## src/rtl/integrator.sv

```systemverilog
// Integrator: a wrapping signed accumulator with a registered valid/ready
// output flag. This is the integrator stage of a CIC filter. The running sum
// must wrap modulo 2^WordLengthBits. It must not saturate.
module integrator #(
    parameter int unsigned WordLengthBits = 16
) (
    input  logic                      clk,
    input  logic                      rst,
    input  logic [WordLengthBits-1:0] in,
    input  logic                      in_valid,
    output logic [WordLengthBits-1:0] out,
    output logic                      out_valid,
    input  logic                      out_ready
);

    logic [WordLengthBits-1:0] acc_q, acc_d;
    logic                      out_valid_q, out_valid_d;

    // Next accumulator value: add the accepted sample, wrapping at full width.
    always_comb begin
        acc_d = acc_q;
        if (in_valid) begin
            acc_d = acc_q + in;
        end
    end

    // Next valid flag. A new sample takes priority over a consumer take, so
    // a simultaneous accept and take leaves a fresh result pending.
    always_comb begin
        out_valid_d = out_valid_q;
        if (in_valid) begin
            out_valid_d = 1'b1;
        end else if (out_ready) begin
            out_valid_d = 1'b0;
        end
    end

    // State registers with synchronous active-high reset.
    always_ff @(posedge clk) begin
        if (rst) begin
            acc_q       <= '0;
            out_valid_q <= 1'b0;
        end else begin
            acc_q       <= acc_d;
            out_valid_q <= out_valid_d;
        end
    end

    assign out       = acc_q;
    assign out_valid = out_valid_q;

endmodule

```

## config.mk

```make
export PLATFORM = asap7
export DESIGN_NAME = integrator
export DESIGN_NICKNAME = d
export VERILOG_FILES = /design/src/rtl/integrator.sv
export SDC_FILE = /design/constraint.sdc
export NUM_CORES = 1
export LEC_CHECK = 0
export ABC_AREA = 1
export BUFFER_PORTS_ARGS = -buffer_cell BUFx4_ASAP7_75t_R
export CAP_MARGIN = 20
export CORE_MARGIN = 1
export CORE_UTILIZATION = 39
export CORNER = BC
export DETAILED_ROUTE_END_ITERATION = 10
export SLEW_MARGIN = 40
export SYNTH_ARGS = -nofsm -noshare
export SYNTH_HDL_FRONTEND = slang
export SYNTH_SLANG_ARGS = --single-unit
```

## constraint.sdc

```tcl
# times in ps, capacitances in fF
create_clock -name clk -period 240 [get_ports clk]
set_clock_uncertainty 5 [all_clocks]
set_input_delay 48 -clock clk [delete_from_list [all_inputs] [get_ports clk]]
set_output_delay 48 -clock clk [all_outputs]
set_load 1 [all_outputs]
```

# After elaboration in Yosys (flattened, before gate mapping)
# Cells that the tools add are included.
# Widths: inputs -> output; s select.
# op_classes
add_sub_neg	1
mux	2
n_reduce_logical	1
# ops
operator	count
$add 16x16->16	1
$mux 1	2
$reduce_bool 2->1	1
# word_totals
regBits	17
input_bits	20
word_cells	6

# Logic depth before layout (Yosys ltp)
# Gate-level depths: netlist of the first run.
# depth
word_depth	2
ltp_mapped	9
mapped_depth_nobuf	9

# Least setup slack after synthesis of the first run
# Ideal clock, no wire load.
# synth_path
path_type	input-to-reg
startpoint	input port in[0]
endpoint	register acc_q[6], in the netlist out[6]
arrival_ps	186.4
required_ps	219.9
slack_ps	33.5
path_stages	7
cell_sequence	INVx1 NOR2x1 FAx1 NOR3x1 OAI21x1 XOR2x2 OA21x2
# synth_between
elab_chain_cells	1
# synth_lines
item	line	rtl
from (decl)	9	input logic [WordLengthBits-1:0] in,
$add 16x16->16	23	acc_d = acc_q + in;
to (signal assigned)	41	acc_q <= '0;
to (signal assigned)	44	acc_q <= acc_d;
to (decl)	16	logic [WordLengthBits-1:0] acc_q, acc_d;
# Every way passes these cells.
# A chain may end at the register's enable or synchronous reset.

# Final worst setup path of the first run
# layout_path
startpoint	register acc_q[1], in the netlist out[1]
endpoint	register acc_q[10], in the netlist out[10]
# layout_between
elab_chain_cells	1
# layout_lines
item	line
$add 16x16->16	23
# Every way passes these cells.

==> results of run 1 <==
==> report_power, final <==
part	switching, uW	total, uW	internal, uW	leakage [uW]
registers	17.3	138	121	0.00272
clock network	40.4	85.5	45.1	0.000359
logic	146	271	124	0.0190
==> per-layer routing <==
| layer | share of wire [%] | global-route usage (%) |
|---|---|---|
| M5 | 4.1 | 1.68 |
| M7 | 0 | 0 |
| M3 | 44 | 11.5 |
| M2 | 46 | 15.4 |
| M4 | 6.1 | 1.61 |
| M6 | 0 | 0 |
==> cell usage in the layout (no fill, tap or decap), drive strengths merged, types with 2 or more instances in the layout <==
cell and n:
OAI21 18, AOI21 35, NOR2 38, NOR3 2, XOR2 18, OR2 2
XNOR2 10, AO21 11, NAND2 39, INV 45, BUF 41, OA21 15
DFFHQN 17, AND2 3
==> final timing paths <==
path	startpoint	end	slack [ps]	depth (start not counted)
setup / recovery	out[1]	out[10]	32	8
hold / removal	in_valid	out[1]	24	2
hold reg to reg	out[15]	out[15]	47	2
setup reg to reg	out[1]	out[10]	32	8
==> state kept, by name, indices dropped and copies added (netlist names) <==
name       flops
out           16
out_valid      1
==> kinds of logic after synthesis <==
family | Yosys count | synth area share (%)
AO/OA/AOI/OAI | 79 | 29.1
XOR/XNOR | 28 | 15.4
adder cells (fa/ha/maj) | 1 | 0.685
buffers and inverters | 51 | 9.39
flip-flops | 17 | 16.6
AND/OR/NAND/NOR | 87 | 28.8
==> through the flow <==
| step | std cells | setup slack [ps] | hold WS, ps |
|---|---|---|---|
| CTS | 362 | 30.1 | 23.1 |
| finish | 362 | 32.1 | 23.8 |
| global placement | 358 | 6.19 | 46.1 |
| detailed placement | 358 | 4.00 | 46.6 |
| floorplan | 263 | 33.5 | 44.6 |
| global route | 362 | 19.5 | 23.2 |
==> layout make-up <==
class	instances	area, um2
Fill cell	408	39.8
Multi-Input combinational cell	195	22.0
Sequential cell	17	4.96
Timing Repair Buffer	37	3.76
Inverter	45	2.22
Tap cell	64	1.87
Clock buffer	4	0.452
==> cells in the mapped netlist <==
cell | n | area share (%)
AOI21x1 | 35 | 14
NAND2x1 | 35 | 10
NOR2x1 | 31 | 9.1
INVx1 | 29 | 4.3
OAI21x1 | 18 | 7.0
XOR2x2 | 18 | 9.7
DFFHQNx1 | 17 | 17
INVx2 | 15 | 2.9
OA21x2 | 15 | 5.1
AO21x1 | 11 | 3.2
NOR2x2 | 7 | 3.4
XNOR2x1 | 6 | 3.5
BUFx2 | 4 | 0.98
NAND2x2 | 4 | 2.0
XNOR2x2 | 4 | 2.2
AND2x4 | 2 | 0.98
BUFx6f | 2 | 0.98
NOR3x1 | 2 | 1.1
OR2x2 | 2 | 0.59
AND2x2 | 1 | 0.29
AND3x1 | 1 | 0.29
FAx1 | 1 | 0.68
INVx3 | 1 | 0.24
NAND3x1 | 1 | 0.54
OR3x1 | 1 | 0.29
==> worst max-delay path, cell delays in order, from the launching register on <==
cell and delay (ps):
DFFHQNx1 53, INVx2 17, FAx1 36, NOR3x1 23
OAI21x1 23, INVx1 11, AOI21x1 12, AOI21x1 9
AOI21x1 9
==> flow_summary.json, run 1 <==
{
  "irDropWorstVdd_v": 0.00379,
  "ios": 37,
  "final_nets": 320,
  "numCtsBuffers": 3,
  "cp.arrival_ps": 230,
  "m4_length_um": 33,
  "numClockSinks": 17,
  "die_area_um2": 115,
  "endpoint_kind": "flop",
  "place_area_um2": 34.8,
  "total_leakage_power_uw": 0.0221,
  "tns_ps": 0,
  "overflow": 0,
  "die_h_um": 10.7,
  "min_period_ps": 208,
  "min_path_type": "input port to flop",
  "row_count": 32,
  "yosys_warnings": 1,
  "grt_pass1_vias": 2056,
  "worstPathRequired_ps": 262,
  "vias": 2111,
  "core_um2": 75.1,
  "crit_path_start_kind": "flop",
  "cts_tree": "built",
  "ys_ff_latch": 17,
  "grtUsageTotal_pct": 6.20,
  "syn_inst": 263,
  "grt_pass1_wl_um": 902,
  "slew_violations": 0,
  "m2_length_um": 248,
  "outcome": "completed",
  "grt_max_degree": 22,
  "cts_resized": 0,
  "cts_setup_buffers": 0,
  "syn-mean-instance-area_um2": 0.113,
  "viasPerCell": 5.83,
  "yosysSeqAreaShare_pct": 16.6,
  "start_util_pct": 39.7,
  "fin_crit_sh_pct": 86.6,
  "place_hpwl_um": 459,
  "final_layout_size_suffix_gt1_share_pct": 36.9,
  "drt_first_pass_iters": 2,
  "route.m3.wl_um": 235,
  "drcViolationCount": 0,
  "cts.clk_slew.worst_paths_ps": 27,
  "fin_util_pct": 47.0,
  "htreeDepth": 1,
  "wl_per_cell_um": 1.49,
  "rsz0062_at_grt": "no",
  "cts_root_buffer": "BUFx2",
  "ant_nets": 0,
  "powerDensity_nw_per_um2": 14000,
  "syn_nets": 284,
  "max-slew-margin-rel_pct": 82.0,
  "synth_area_um2": 29.8,
  "synth_cell_types": 25,
  "fp.dieW_um": 10.7,
  "insertion_delay_ps": 35,
  "worstPathMaxFanout": 4,
  "antenna_cells": 0,
  "first_iter_violations": 11,
  "maxCapViolations": 0,
  "hold_buffers": 0,
  "clk_path_buf_depth": 2,
  "worst_slew_pin_slew_ps": 57.7,
  "gp_congestion": 0.523,
  "crit_type": "flop to flop",
  "hold_violations": 0,
  "setup_viol": 0,
  "p_total_uw": 494,
  "stdcell_area_um2": 35.3,
  "area_delta_synth_final_pct": 18.4,
  "fmax_ghz": 4.81,
  "wl_um": 539,
  "io_buffers": 36
}
(Power assumes the default switching activity.)
==> run 2: changes to the inputs <==
- SKIP_CTS_REPAIR_TIMING: unset -> 1
- clock period: 240 -> 180 ps (I/O delays scaled with it)
==> run 2 against run 1 <==
Effect of this change: the flow now finishes with violations (negative setup slack); design area is 12% higher; utilization is 5.6 points higher; maximum frequency is 10% higher; sequential cell count stayed put; clock power is 5.4% lower; first-iteration DRC count is 64% higher; power is 39% higher; critical path depth is 2 lower; combinational power is 56% higher; critical endpoint is now out[6].
==> flow_summary.json, run 2 (same netlist as run 1, synthesis figures left out) <==
{
  "maxCapViolations": 0,
  "numClockSinks": 17,
  "stdcell_area_um2": 39.5,
  "dp.cells": 398,
  "final_cells": 408,
  "grt_max_degree": 13,
  "grt_pass1_wl_um": 958,
  "cp.arrival_ps": 211,
  "total_leakage_power_uw": 0.0259,
  "drcViolationCount": 0,
  "area_delta_synth_final_pct": 32.4,
  "gp_congestion": 0.523,
  "setup_viol": 8,
  "start_util_pct": 39.7,
  "crit_type": "flop to flop",
  "htreeDepth": 1,
  "outcome": "finished with violations",
  "worst_slew_pin_slew_ps": 55.3,
  "fmax_ghz": 5.31,
  "worstPathMaxFanout": 3,
  "endpoint_kind": "flop",
  "final_common_cell": "BUFx3",
  "insertion_delay_ps": 34,
  "viasPerCell": 5.54,
  "final_layout_size_suffix_gt1_share_pct": 47.7,
  "numCtsBuffers": 3,
  "rsz0062_at_grt": "yes",
  "worstPathRequired_ps": 202,
  "ios": 37,
  "grtUsageTotal_pct": 6.60,
  "p_total_uw": 688,
  "hold_violations": 0,
  "cts_root_buffer": "BUFx2",
  "row_count": 32,
  "grt_pass1_vias": 2259,
  "io_buffers": 36,
  "antenna_cells": 0,
  "hold_ws_ps": 13.0,
  "first_iter_violations": 18,
  "drt_first_pass_iters": 2,
  "wl_um": 576,
  "min_period_ps": 188,
  "num-fill-cells": 450,
  "core_um2": 75.1,
  "fp.dieW_um": 10.7,
  "clk_path_buf_depth": 2,
  "cts_tree": "built",
  "final_nets": 366,
  "overflow": 0,
  "die_h_um": 10.7,
  "place_area_um2": 38.4,
  "max-slew-margin-rel_pct": 82.7,
  "ant_nets": 0,
  "powerDensity_nw_per_um2": 17400,
  "largest_reg_flops": 16,
  "wl_per_cell_um": 1.41,
  "most-common-layout-cells": "BUFx3 (46), BUFx4 (36), AOI21x1 (35), NAND2x1 (34), NOR2x1 (29)",
  "irDropWorstVdd_v": 0.00382,
  "violations": "negative setup slack",
  "die_area_um2": 115,
  "fin_crit_sh_pct": 105,
  "crit_path_start_kind": "flop",
  "cts.clk_slew.worst_paths_ps": 26,
  "fin_ws_ps": -8.31,
  "min_path_type": "input port to flop",
  "vias": 2261,
  "slew_violations": 0,
  "place_hpwl_um": 497
}
-- run 2: cell types whose count changed in the layout (fill, tap and decap cells not counted) --
cell      before  now
BUFx12         1    0
BUFx2          3    4
BUFx3          1   46
BUFx6f         0    1
DFFHQNx1      17   13
DFFHQNx2       0    4
INVx1         29   28
INVx2         15   16
NAND2x1       35   34
NAND2x2        4    5
NOR2x1        31   29
NOR2x2         7    9
-- run 2: through the flow --
step / util, % / TNS, ps / setup slack [ps]
final: 52.5 / -34.0 / -8.31
after global placement: 51.1 / -201 / -27.1
after global routing: 52.5 / -94.1 / -13.7
after CTS: 51.5 / -38.5 / -8.71
after detailed placement: 51.1 / -212 / -29.1
after floorplan: - / -46.3 / -10.4
-- run 2: worst paths after layout --
| path | cells past startpoint | to | slack (ps) | start |
|---|---|---|---|---|
| worst max-delay path | 6 | out[6] | -8 | out[0] |
| worst min register to register | 2 | out[15] | 47 | out[15] |
| worst min-delay path | 2 | out[1] | 13 | in_valid |
| worst max register to register | 6 | out[6] | -8 | out[0] |
-- run 2: routing by layer --
| metal | track usage [%] | wire (um) |
|---|---|---|
| M7 | 0 | 0 |
| M6 | 0 | 0 |
| M5 | 1.90 | 20 |
| M4 | 1.76 | 34 |
| M3 | 13.7 | 289 |
| M2 | 14.6 | 231 |
-- run 2: layout make-up --
type                       instances  area (um2)  area share, %
sequential                        17        5.02           12.7
clock buffer                       4       0.292          0.739
timing repair buffer              83        7.84           19.9
inverter                          45        2.23           5.65
tap                               64        1.87           4.73
multi-input combinational        195        22.2           56.3
-- run 2: critical path, cell delays in order, from the launching register on --
cell	delay (ps)
DFFHQNx1	44
NOR2x1	16
FAx1	33
NOR3x1	17
OAI21x1	21
XOR2x2	29
OA21x2	15
-- run 2: power breakdown --
group	internal (uW)	total, uW	switching, uW
sequential	162	182	19.8
clock	29.8	80.9	51.1
combinational	212	424	213
total	404	688	283
==> run 3: changes to the inputs <==
- CORE_UTILIZATION: 39 -> 35
==> run 3 against run 2 <==
Effect of this change: the flow still finishes with violations (negative setup slack); sequential cell count unchanged; critical path depth increased by 2; sequential share of layout area increased by 0.21 points; utilization decreased by 4.9 points; clock power decreased by 1%; design area decreased by 1.4%; hold slack improved by 1.1 ps; maximum frequency increased by 0.68%; critical endpoint is now out[12]; largest power group unchanged; highest routed layer unchanged.
==> flow_summary.json, run 3 (same netlist as run 1, synthesis figures left out) <==
{
  "grtUsageTotal_pct": 5.87,
  "globalRoutem4Util_pct": 1.23,
  "m4_length_um": 35,
  "grt_pass1_vias": 2138,
  "htreeDepth": 1,
  "stdcell_area_um2": 38.9,
  "drt_first_pass_iters": 3,
  "grt_pass1_wl_um": 942,
  "gr-max-usage-layer": "M2",
  "fmax_ghz": 5.35,
  "first_iter_violations": 16,
  "m2_length_um": 249,
  "vias": 2198,
  "cp.arrival_ps": 209,
  "start_util_pct": 36.4,
  "crit_type": "flop to flop",
  "maxCapViolations": 0,
  "powerDensity_nw_per_um2": 17500,
  "hold_ws_ps": 14.1,
  "min_period_ps": 187,
  "cts_tree": "built",
  "area_delta_synth_final_pct": 30.6,
  "fin_crit_sh_pct": 104,
  "fp.dieW_um": 11.2,
  "antenna_cells": 0,
  "place_area_um2": 38.0,
  "row_count": 33,
  "slew_violations": 0,
  "wl_um": 564,
  "hold_violations": 0,
  "core_um2": 81.8,
  "cts.clk_slew.worst_paths_ps": 23,
  "numClockSinks": 17,
  "ios": 37,
  "hp-start": "in_valid",
  "worst_slew_pin_slew_ps": 55.6,
  "clk_path_buf_depth": 2,
  "violations": "negative setup slack",
  "crit_path_start_kind": "flop",
  "ant_nets": 0,
  "drcViolationCount": 0,
  "route.m3.wl_um": 253,
  "worstPathRequired_ps": 202,
  "crit_start": "out[0]",
  "wl_per_cell_um": 1.41,
  "holdPathStages": 2,
  "num-fill-cells": 477,
  "die_area_um2": 126,
  "grt_max_degree": 13,
  "use_m3_pct": 10.7,
  "max-slew-margin-rel_pct": 82.6,
  "endpoint_kind": "flop",
  "numCtsBuffers": 3,
  "final_layout_size_suffix_gt1_share_pct": 47.2,
  "overflow": 0,
  "total_leakage_power_uw": 0.0255,
  "insertion_delay_ps": 34,
  "die_h_um": 11.2,
  "fin_ws_ps": -7.04,
  "io_buffers": 36,
  "irDropWorstVdd_v": 0.00349,
  "min_path_type": "input port to flop",
  "viasPerCell": 5.48,
  "timing.rr.start": "out[0]",
  "gp_congestion": 0.519,
  "rsz0062_at_grt": "yes",
  "use_m2_pct": 14.5,
  "worstRegToRegCells": 8,
  "worstPathMaxFanout": 3,
  "outcome": "finished with violations",
  "final_nets": 357,
  "largest_reg_flops": 16,
  "most-common-layout-cells": "BUFx4 (36), BUFx3 (36), AOI21x1 (35), NAND2x1 (33)",
  "setup_viol": 7,
  "cts_root_buffer": "BUFx2",
  "place_hpwl_um": 488
}
==> run 3: per-layer routing <==
| metal | share of wire (%) | up-vias |
|---|---|---|
| M2 | 44 | 1140 |
| M7 | 0 | - |
| M4 | 6.2 | 23 |
| M1 | - | 955 |
| M6 | 0 | 0 |
| M5 | 4.4 | 0 |
| M3 | 45 | 80 |
==> run 3: power breakdown <==
part	internal (uW)	switching [uW]	total (uW)
Clock	29.8	49.9	79.7
Combinational	206	213	419
Sequential	163	18.5	181
==> run 3: layout make-up <==
type                            count  area [um2]  share of cell area, %
Clock buffer                        4       0.292                  0.749
Inverter                           45        2.23                   5.73
Multi-Input combinational cell    195        22.3                   57.4
Sequential cell                    17        5.03                   12.9
Tap cell                           66        1.92                   4.94
Timing Repair Buffer               74        7.12                   18.3
==> run 3: worst paths after layout <==
| path | slack [ps] | endpoint |
|---|---|---|
| max reg2reg | -7 | out[12] |
| max | -7 | out[12] |
| min reg2reg | 48 | out[15] |
| min | 14 | out[1] |
==> run 3: worst max-delay path: stages, from the launching register on <==
cell	delay [ps]
DFFHQNx1	44
NOR2x1	16
FAx1	33
NOR2x1	15
OAI21x1	19
NOR3x1	17
NOR2x1	12
AOI21x1	9
AOI21x1	9
==> run 3: per-stage QoR <==
step	std cells	power (uW)	util, %	setup TNS (ps)	setup WS [ps]
finish	401	680	47.6	-34.7	-7.04
global route	401	708	47.6	-107	-16.3
CTS	398	675	46.8	-24.3	-7.53
detailed placement	394	597	46.5	-225	-30.6
global placement	394	596	46.5	-220	-28.7
floorplan	263	487	-	-46.3	-10.4
